[src/rtl/mux_nx1_hs.sv]
// N-channel registered mux with valid/ready handshakes.
// Select mode uses sel directly; round-robin mode rotates fairly over requesters.
module mux_nx1_hs #(
  parameter  int DATA_W = 16,
  parameter  int N_CH   = 4,
  localparam int SEL_W  = (N_CH > 1) ? $clog2(N_CH) : 1
) (
  input  logic                   clk,
  input  logic                   rst_n,
  input  logic                   mode,
  input  logic [SEL_W-1:0]       sel,
  input  logic [N_CH*DATA_W-1:0] in_data,
  input  logic [N_CH-1:0]        in_valid,
  output logic [N_CH-1:0]        in_ready,
  output logic [DATA_W-1:0]      out_data,
  output logic [SEL_W-1:0]       out_ch,
  output logic                   out_valid,
  input  logic                   out_ready
);

  localparam logic [SEL_W:0]   NCH_L  = (SEL_W+1)'(N_CH);
  localparam logic [SEL_W-1:0] PTR_RST = SEL_W'(N_CH - 1);

  logic [DATA_W-1:0] out_data_q, out_data_d;
  logic [SEL_W-1:0]  out_ch_q, out_ch_d;
  logic              out_valid_q, out_valid_d;
  logic [SEL_W-1:0]  rr_ptr_q, rr_ptr_d;

  logic              can_load;
  logic              grant_ok;
  logic [SEL_W-1:0]  gnt;
  logic [SEL_W-1:0]  cand;
  logic [DATA_W-1:0] gnt_data;
  logic              accept;

  // Grant: direct select, or first requester after rr_ptr with wrap.
  always_comb begin
    gnt      = '0;
    grant_ok = 1'b0;
    cand     = '0;
    if (!mode) begin
      gnt      = sel;
      grant_ok = ({1'b0, sel} < NCH_L);
    end else begin
      for (int k = 1; k <= N_CH; k++) begin
        cand = SEL_W'((int'(rr_ptr_q) + k) % N_CH);
        if (!grant_ok && in_valid[cand]) begin
          gnt      = cand;
          grant_ok = 1'b1;
        end
      end
    end
  end

  // Handshake: one ready bit at most, only when the slot can take a word.
  always_comb begin
    can_load = !out_valid_q || out_ready;
    in_ready = '0;
    gnt_data = '0;
    for (int i = 0; i < N_CH; i++) begin
      in_ready[i] = can_load && grant_ok && (gnt == SEL_W'(i));
      if (gnt == SEL_W'(i)) begin
        gnt_data = in_data[i*DATA_W +: DATA_W];
      end
    end
    accept = |(in_valid & in_ready);
  end

  // Next state of the output slot and the round-robin pointer.
  always_comb begin
    out_data_d  = out_data_q;
    out_ch_d    = out_ch_q;
    out_valid_d = out_valid_q;
    rr_ptr_d    = rr_ptr_q;
    if (accept) begin
      out_data_d  = gnt_data;
      out_ch_d    = gnt;
      out_valid_d = 1'b1;
      if (mode) begin
        rr_ptr_d = gnt;
      end
    end else if (out_ready) begin
      out_valid_d = 1'b0;
    end
  end

  // State registers; reset drops any buffered word at once.
  always_ff @(posedge clk or negedge rst_n) begin
    if (!rst_n) begin
      out_data_q  <= '0;
      out_ch_q    <= '0;
      out_valid_q <= 1'b0;
      rr_ptr_q    <= PTR_RST;
    end else begin
      out_data_q  <= out_data_d;
      out_ch_q    <= out_ch_d;
      out_valid_q <= out_valid_d;
      rr_ptr_q    <= rr_ptr_d;
    end
  end

  assign out_data  = out_data_q;
  assign out_ch    = out_ch_q;
  assign out_valid = out_valid_q;

endmodule

[config.mk]
export PLATFORM = asap7
export DESIGN_NAME = mux_nx1_hs
export DESIGN_NICKNAME = d
export VERILOG_FILES = /design/src/rtl/mux_nx1_hs.sv
export SDC_FILE = /design/constraint.sdc
export NUM_CORES = 1
export LEC_CHECK = 0
export BUFFER_PORTS_ARGS = -buffer_cell BUFx2_ASAP7_75t_R
export CORE_ASPECT_RATIO = 0.8
export CORE_MARGIN = 1
export CORE_UTILIZATION = 50
export CORNER = WC
export CTS_BUF_LIST = BUFx8_ASAP7_75t_R
export DETAILED_ROUTE_END_ITERATION = 10
export PLACE_DENSITY = 0.81
export SLEW_MARGIN = 10
export SYNTH_ARGS = -nofsm -noshare
export SYNTH_HDL_FRONTEND = slang
export SYNTH_SLANG_ARGS = --single-unit
[constraint.sdc]
# times in ps, capacitances in fF
create_clock -name clk -period 880 [get_ports clk]
set_input_delay 176 -clock clk [delete_from_list [all_inputs] [get_ports clk]]
set_output_delay 176 -clock clk [all_outputs]
set_load 1 [all_outputs]
==> impl_metrics.json, run 1 <==
{
  "synth_area_leader_cell": "DFFASRHQNx1",
  "rows": 26,
  "via_per_inst": 6.667,
  "worstHoldPathCells": 2,
  "r2r_start": "rr_ptr_q[0]$_DFFE_PN1P_",
  "maxSlewViolCount": 0,
  "drtIter0Drc": 64,
  "place_congestion": 0.5332,
  "fp.coreArea_um2": 62.17,
  "track_usage_pct": 9.330,
  "drive_gt1_share_pct": 46.86,
  "regArea_um2": 7.961,
  "synth-compound-area-share_pct": 41.87,
  "place_area_um2": 39.57,
  "ys_seq_elements": 21,
  "finalNetCount": 425,
  "die_area_um2": 99.14,
  "rsz0062_at_grt": "false",
  "async_flop_share_pct": 100.0,
  "synth_most_common_cell": "NAND2x1",
  "cts.sinks": 21,
  "synthSimpleGateAreaFrac_pct": 22.76,
  "syn_avg_cell_area_um2": 0.1305,
  "yosysSeqAreaShare_pct": 25.21,
  "skew_ps": 2.417,
  "crit_path_start": "rr_ptr_q[0]$_DFFE_PN1P_",
  "worst_r2r_path_depth": 8,
  "synthCells": 242,
  "root_buffer": "BUFx8",
  "end_kind": "primary output",
  "fillers": 351,
  "synth_area_leaders": "DFFASRHQNx1 25%, AO31x2 12%, NAND2x1 10%",
  "grt_max_degree": 22,
  "routed_wl_um": 738,
  "finalHoldViolCount": 0,
  "min_from": "out_data[15]$_DFFE_PN0P_",
  "cap_violations": 0,
  "drc_errors": 0,
  "start_kind": "flop",
  "finalCritPeriodShare_pct": 90.15,
  "reg2reg_to": "out_data[6]$_DFFE_PN0P_",
  "synth_fa_ha_area_share_pct": 0,
  "yosys.area.top_type_share_pct": 25.21,
  "worstPathMaxFanout": 13,
  "syn_to_final_growth_pct": 27.10,
  "period_minus_slack_ps": 793.3,
  "max_freq_ghz": 1.261,
  "cts_tree": "built",
  "path_class": "flop to primary output",
  "p_per_area_nw_per_um2": 4288,
  "holdWs_ps": 99.93,
  "drt_first_pass_iters": 2,
  "numPortBuffers": 96,
  "multiInputGateArea_um2": 20.43,
  "routedWlPerCell_um": 1.836,
  "total_power_uw": 172.1,
  "io_pins": 97,
  "ctsHoldBuffers": 0,
  "synth_comb_area_leader": "compound AO/OA/AOI/OAI gates",
  "synthXorXnorAreaFrac_pct": 0,
  "dp_slack_ps": 123.5,
  "syn_area_um2": 31.58,
  "grt_pass1_wl_um": 1189,
  "dp_hpwl_um": 617.9,
  "hold_path.class": "flop to flop",
  "worstMarginPinSlew_ps": 189.5,
  "ys.flop_type": "DFFASRHQNx1",
  "yosys_warnings": 1,
  "peakVddDrop_mv": 1.516,
  "status": "completed",
  "diodes": 0,
  "clk_path_buf_depth": 2,
  "cts_max_level": 1,
  "numCtsBuffers": 3,
  "synth_cell_types": 26,
  "post-cts-setup-buffers": 0,
  "arrival_ps": 617,
  "die-height_um": 9.108,
  "die_x_um": 10.89,
  "required_ps": 704,
  "fin_setup_tns_ps": 0,
  "grt_pass1_vias": 2635,
  "cts_resized": 0,
  "fin_area_um2": 40.14,
  "insertion_delay_ps": 63,
  "worst_slack_ps": 86.71,
  "slew-limit-headroom_pct": 40.79,
  "netlist_top_cells_count": "37 x NAND2x1, 24 x INVx1, 23 x OR3x1",
  "grt_overflow_total": 0,
  "clk_pin_slew_ps": 22,
  "leakage_uw": 0.3687,
  "ant_nets": 0,
  "setup_viol_count_final": 0,
  "min_to": "out_data[15]$_DFFE_PN0P_",
  "reg2reg_slack_ps": 195,
  "initial_utilization_pct": 50.80,
  "num_vias": 2680
}
[kinds of logic after synthesis]
kind of cell           Yosys count
and+or+nand+nor                 81
AOI/OAI and AO/OA               93
other                            1
buffers and inverters           46
DFF                             21
[flip-flops by register name, indices dropped and copies added, names as in the netlist]
signal,count
out_valid,1
out_data,16
rr_ptr_q,2
out_ch,2
[metal layers]
| metal | GRT usage (%) | vias up | wire length [um] |
|---|---|---|---|
| M1 | - | 1047 | - |
| M2 | 20.50 | 1359 | 256 |
| M3 | 18.35 | 213 | 339 |
| M4 | 2.705 | 59 | 92 |
| M5 | 3.884 | 2 | 49 |
| M6 | 0 | 0 | 0 |
| M7 | 0 | - | 0 |
[worst max-delay path by stage]
stage	to	slack, ps	cells past startpoint
2_1_floorplan	in_ready[2]	184	8
3_3_place_gp	in_ready[1]	130	8
3_5_place_dp	in_ready[1]	124	8
4_1_cts	in_ready[1]	91	7
5_1_grt	in_ready[1]	75	7
6_report	in_ready[1]	87	7
[area by class of cell]
type                            count  area share, %
Multi-Input combinational cell    174          50.89
Inverter                           27          3.051
Clock inverter                      1         0.1090
Tie cell                           21          2.288
Timing Repair Buffer              103          18.74
Clock buffer                        3          1.308
Sequential cell                    21          19.83
Tap cell                           52          3.778
[cell usage in the layout (no fill, tap or decap), drive strengths merged]
master	instances
AO21	8
OR2	5
OA21	21
AO221	2
INV	28
TIEHI	21
NOR2	5
NAND2	37
AOI21	2
OAI21	18
BUF	106
OR4	3
OA211	7
AO32	2
DFFASRHQN	21
OR3	23
AND3	4
AO31	16
AND2	4
AOI211	17
[where the power goes]
part	leakage, uW	switching, uW	internal (uW)
registers	0.0506	8.72	39.0
logic	0.308	56.6	51.7
clock network	0.0103	6.52	9.24
[worst max-delay path, stage by stage (launching register included)]
cell and delay, ps:
DFFASRHQNx1 148, INVx1 65, OA211x2 61, OA211x2 51, AO32x2 84, BUFx2 72
AND3x1 38, BUFx2 30
[metrics by stage]
stage,utilization (%),std cells
finish,64.56,402
global route,64.56,402
CTS,64.56,402
detailed placement,63.65,398
global placement,63.65,398
floorplan,-,262
(Power assumes the default switching activity.)
==> run 2: changes to the inputs <==
--- a/config.mk
+++ b/config.mk
@@ -12,7 +12,7 @@
 export CORNER = WC
 export CTS_BUF_LIST = BUFx8_ASAP7_75t_R
 export DETAILED_ROUTE_END_ITERATION = 10
-export PLACE_DENSITY = 0.81
+export PLACE_DENSITY = 0.9
 export SLEW_MARGIN = 10
 export SYNTH_ARGS = -nofsm -noshare
 export SYNTH_HDL_FRONTEND = slang
==> run 2 against run 1 <==
Effect of this change: via count down 0.45%; flip-flop and latch count is the same; total power up 0.36%; critical endpoint is now in_ready[2]; final area shrank 0.15%; sequential share of layout area is essentially flat.
==> impl_metrics.json, run 2 (synthesis results as in run 1) <==
{
  "cts_resized": 0,
  "diodes": 0,
  "dp_hpwl_um": 636.3,
  "clk_path_buf_depth": 2,
  "p_sw_uw": 72.79,
  "final_cell_mix": "101 x BUFx2, 37 x NAND2x1, 24 x INVx1, 23 x OR3x1",
  "worstPathMaxFanout": 13,
  "track_usage_pct": 9.275,
  "numCtsBuffers": 3,
  "arrival_ps": 554,
  "p_int_uw": 99.58,
  "slew-limit-headroom_pct": 40.91,
  "fillers": 338,
  "setup_viol_count_final": 0,
  "insertion_delay_ps": 64,
  "p_per_area_nw_per_um2": 4310,
  "worst_r2r_path_depth": 9,
  "routed_wl_um": 758,
  "peakVddDrop_mv": 1.410,
  "fin_setup_tns_ps": 0,
  "syn_to_final_growth_pct": 26.92,
  "rows": 26,
  "rsz0062_at_grt": "false",
  "clk_pin_slew_ps": 24,
  "drtIter0Drc": 68,
  "root_buffer": "BUFx8",
  "worst_slack_ps": 150.3,
  "ctsHoldBuffers": 0,
  "cts_max_level": 1,
  "status": "completed",
  "seqPwrFrac_pct": 27.6,
  "drive_gt1_share_pct": 46.99,
  "finalHoldViolCount": 0,
  "cap_violations": 0,
  "post-cts-setup-buffers": 0,
  "grt_max_degree": 22,
  "multiInputGateArea_um2": 20.43,
  "drt_first_pass_iters": 4,
  "hold_path.class": "flop to flop",
  "fp.coreArea_um2": 62.17,
  "cts_tree": "built",
  "die_area_um2": 99.14,
  "max_freq_ghz": 1.370,
  "dp_slack_ps": 131.3,
  "cts.sinks": 21,
  "reg2reg_to": "out_ch[0]$_DFFE_PN0P_",
  "combPwrFrac_pct": 62.9,
  "die_x_um": 10.89,
  "end_kind": "primary output",
  "place_congestion": 0.5643,
  "grt_pass1_wl_um": 1171,
  "final_common_cell": "BUFx2",
  "leakage_uw": 0.3680,
  "die-height_um": 9.108,
  "finalCritPeriodShare_pct": 82.92,
  "pwr-share-clk_pct": 9.5,
  "period_minus_slack_ps": 729.7,
  "start_kind": "flop",
  "num_vias": 2668,
  "regArea_um2": 7.961,
  "min_from": "out_data[14]$_DFFE_PN0P_",
  "required_ps": 704,
  "reg2reg_slack_ps": 162,
  "ant_nets": 0,
  "io_pins": 97,
  "grt_overflow_total": 0,
  "path_class": "flop to primary output",
  "worstMarginPinSlew_ps": 189.1,
  "swShare_pct": 42.14,
  "finalNetCount": 424,
  "grt_pass1_vias": 2630,
  "r2r_start": "rr_ptr_q[0]$_DFFE_PN1P_",
  "min_to": "out_data[14]$_DFFE_PN0P_",
  "maxSlewViolCount": 0,
  "routedWlPerCell_um": 1.890,
  "initial_utilization_pct": 50.80,
  "worstHoldPathCells": 2,
  "skew_ps": 3.265,
  "numPortBuffers": 96,
  "largest_reg_flops": 16,
  "drc_errors": 0,
  "via_per_inst": 6.653
}
run 2: worst max-delay path: stages (launching register included):
cell and delay (ps):
DFFASRHQNx1 148, INVx1 64, OA211x2 61, OA211x2 51
AO32x2 69, NOR2x1 29, AND2x2 36, BUFx2 29
run 2: final cells by class:
cell class	instances	area share, %
timing repair buffer	102	18.59
clock buffer	3	1.310
tap	52	3.783
clock inverter	1	0.1455
multi-input combinational	174	50.96
tie	21	2.292
sequential	21	19.86
inverter	27	3.056
run 2: through the flow:
stage	area [um^2]	util, %	cells	hold slack, ps	total power [uW]
6_report	40.08	64.47	401	100.0	172.7
5_1_grt	40.08	64.47	401	101.8	179.3
4_1_cts	40.08	64.47	401	100.1	172.6
3_5_place_dp	39.50	63.53	397	99.46	156.6
3_3_place_gp	39.50	63.53	397	99.44	154.6
2_1_floorplan	32.46	-	262	95.63	134.4
run 2: power by group through the flow:
stage	registers [uW]	logic [uW]	clock network [uW]
finish	47.6	109	16.5
global route	48.3	114	17.1
CTS	47.5	109	16.3
detailed placement	47.9	109	0
global placement	48.0	107	0
floorplan	45.4	89.0	0
run 2: how the worst max path moves through the flow:
stage / slack [ps] / start / endpoint
floorplan: 184 / mode / in_ready[2]
global placement: 140 / in_valid[3] / out_ch[0]$_DFFE_PN0P_
detailed placement: 131 / in_valid[3] / out_ch[0]$_DFFE_PN0P_
CTS: 158 / rr_ptr_q[0]$_DFFE_PN1P_ / in_ready[2]
global route: 138 / rr_ptr_q[0]$_DFFE_PN1P_ / in_ready[2]
finish: 150 / rr_ptr_q[0]$_DFFE_PN1P_ / in_ready[2]
run 2: routing by layer:
| metal | global-route usage [%] | wire length [um] |
|---|---|---|
| M4 | 2.029 | 73 |
| M6 | 0 | 0 |
| M5 | 5.179 | 64 |
| M3 | 18.35 | 353 |
| M2 | 19.78 | 267 |
| M7 | 0 | 0 |
==> run 3: changes to the inputs <==
--- a/config.mk
+++ b/config.mk
@@ -8,11 +8,11 @@
 export BUFFER_PORTS_ARGS = -buffer_cell BUFx2_ASAP7_75t_R
 export CORE_ASPECT_RATIO = 0.8
 export CORE_MARGIN = 1
-export CORE_UTILIZATION = 50
+export CORE_UTILIZATION = 47
 export CORNER = WC
 export CTS_BUF_LIST = BUFx8_ASAP7_75t_R
 export DETAILED_ROUTE_END_ITERATION = 10
-export PLACE_DENSITY = 0.9
+export PLACE_DENSITY = 0.89
 export SLEW_MARGIN = 10
 export SYNTH_ARGS = -nofsm -noshare
 export SYNTH_HDL_FRONTEND = slang
==> constraint.sdc (replaced) <==
# times in ps, capacitances in fF
create_clock -name clk -period 650 [get_ports clk]
set_input_delay 130 -clock clk [delete_from_list [all_inputs] [get_ports clk]]
set_output_delay 130 -clock clk [all_outputs]
set_load 1 [all_outputs]
==> run 3 against run 2 <==
Effect of this change: via count up 2.9%; wire length grew 2.2%; global-route usage decreased by 0.30 points; sequential power up 32%; critical path depth did not move; critical path type unchanged; highest routed layer unchanged.
==> impl_metrics.json, run 3 (synthesis results as in run 1) <==
{
  "place_congestion": 0.5376,
  "drt-m2-wl_um": 249,
  "die_area_um2": 104.2,
  "final_util_pct": 63.56,
  "hold_path.class": "input port to async pin",
  "ant_nets": 0,
  "topRoutingLayerUsed": "M5",
  "worstMarginPinSlew_ps": 145.1,
  "die_x_um": 11.16,
  "ctsHoldBuffers": 0,
  "rows": 26,
  "setup_viol_count_final": 0,
  "status": "completed",
  "cap_violations": 0,
  "path_class": "flop to primary output",
  "routed_wl_um": 775,
  "reg2reg_slack_ps": 67,
  "final_cell_mix": "107 x BUFx2, 37 x NAND2x1, 24 x INVx1, 23 x OR3x1",
  "numCtsBuffers": 3,
  "drt_first_pass_iters": 3,
  "dr_wl_m4_um": 95,
  "diodes": 0,
  "via_per_inst": 6.728,
  "drive_gt1_share_pct": 48.03,
  "num_vias": 2745,
  "wl_m3_um": 370,
  "cts_max_level": 1,
  "rsz0062_at_grt": "false",
  "cts_resized": 0,
  "required_ps": 520,
  "syn_to_final_growth_pct": 28.95,
  "skew_ps": 2.654,
  "routedWlPerCell_um": 1.900,
  "max_freq_ghz": 1.603,
  "slew-limit-headroom_pct": 54.65,
  "cts_tree": "built",
  "period_minus_slack_ps": 623.8,
  "initial_utilization_pct": 49.29,
  "dp_hpwl_um": 649.1,
  "grt_max_degree": 22,
  "numPortBuffers": 96,
  "root_buffer": "BUFx8",
  "io_pins": 97,
  "drc_errors": 0,
  "grt_pass1_vias": 2617,
  "grt_overflow_total": 0,
  "maxSlewViolCount": 0,
  "fin_area_um2": 40.72,
  "drtIter0Drc": 124,
  "cts.sinks": 21,
  "fp.coreArea_um2": 64.06,
  "finalCritPeriodShare_pct": 95.97,
  "track_usage_pct": 8.975,
  "clk_path_buf_depth": 2,
  "end_kind": "primary output",
  "worst_slack_ps": 26.21,
  "holdWs_ps": 85.92,
  "p_per_area_nw_per_um2": 5889,
  "dp_slack_ps": 31.75,
  "peakVddDrop_mv": 2.288,
  "arrival_ps": 494,
  "insertion_delay_ps": 63,
  "place_area_um2": 39.85,
  "worstPathMaxFanout": 7,
  "start_kind": "flop",
  "leakage_uw": 0.3801,
  "largest_reg_flops": 16,
  "fin_setup_tns_ps": 0,
  "finalHoldViolCount": 0,
  "finalNetCount": 431,
  "clk_pin_slew_ps": 23,
  "die-height_um": 9.331,
  "grt_pass1_wl_um": 1209,
  "final_common_cell": "BUFx2"
}
[run 3: cell count changes in the layout (fill, tap and decap cells not counted), sizes merged]
cell	change
BUF	+7
[run 3: worst paths after layout]
kind | start | end | cells after the start
worst max-delay path | rr_ptr_q[1]$_DFFE_PN1P_ | in_ready[3] | 7
worst min-delay path | rst_n | out_data[10]$_DFFE_PN0P_ | 1
worst max register to register | rr_ptr_q[0]$_DFFE_PN1P_ | out_data[7]$_DFFE_PN0P_ | 10
worst min register to register | out_data[0]$_DFFE_PN0P_ | out_data[0]$_DFFE_PN0P_ | 2
max in group asynchronous | rst_n | rr_ptr_q[0]$_DFFE_PN1P_ | 1
min in group clk | out_data[0]$_DFFE_PN0P_ | out_data[0]$_DFFE_PN0P_ | 2
[run 3: worst max-delay path, stage by stage, from the launching register on]
cell         delay, ps
DFFASRHQNx1        114
INVx2               38
OA211x2             65
OA211x2             51
AO32x2              73
NOR2x1              26
AND2x2              34
BUFx2               28
[run 3: per-stage QoR]
stage	std cells	power [uW]
global placement	401	212.4
detailed placement	401	215.2
global route	408	249.1
finish	408	239.8
floorplan	262	181.9
CTS	406	238.8
[run 3: cell type report]
class / count / area [um^2]
fillers: 338 / 23.34
flip-flops and latches: 21 / 7.961
tie cells: 21 / 0.9185
repair buffers: 109 / 8.092
clock inverters: 1 / 0.05832
inverters: 27 / 1.225
well taps: 52 / 1.516
clock buffers: 3 / 0.5249
multi-input cells: 174 / 20.43
[run 3: routing by layer]
metal | track usage [%] | up-vias
M1 | - | 1059
M2 | 18.82 | 1413
M3 | 17.76 | 211
M4 | 2.648 | 62
M5 | 4.560 | 0
M6 | 0 | 0
M7 | 0 | -
[run 3: what timing repair did]
action | CTS | global route
setup endpoints to repair | 2 | 2
setup buffers | 1 | 2
endpoints found under the hold margin | 0 | 0
pin swaps | 0 | 0
[run 3: report_power, final]
group	leakage, uW	internal [uW]	switching, uW
registers	0.0506	52.8	9.91
logic	0.319	73.6	81.1
clock network	0.0106	12.6	9.45
total	0.380	139	100
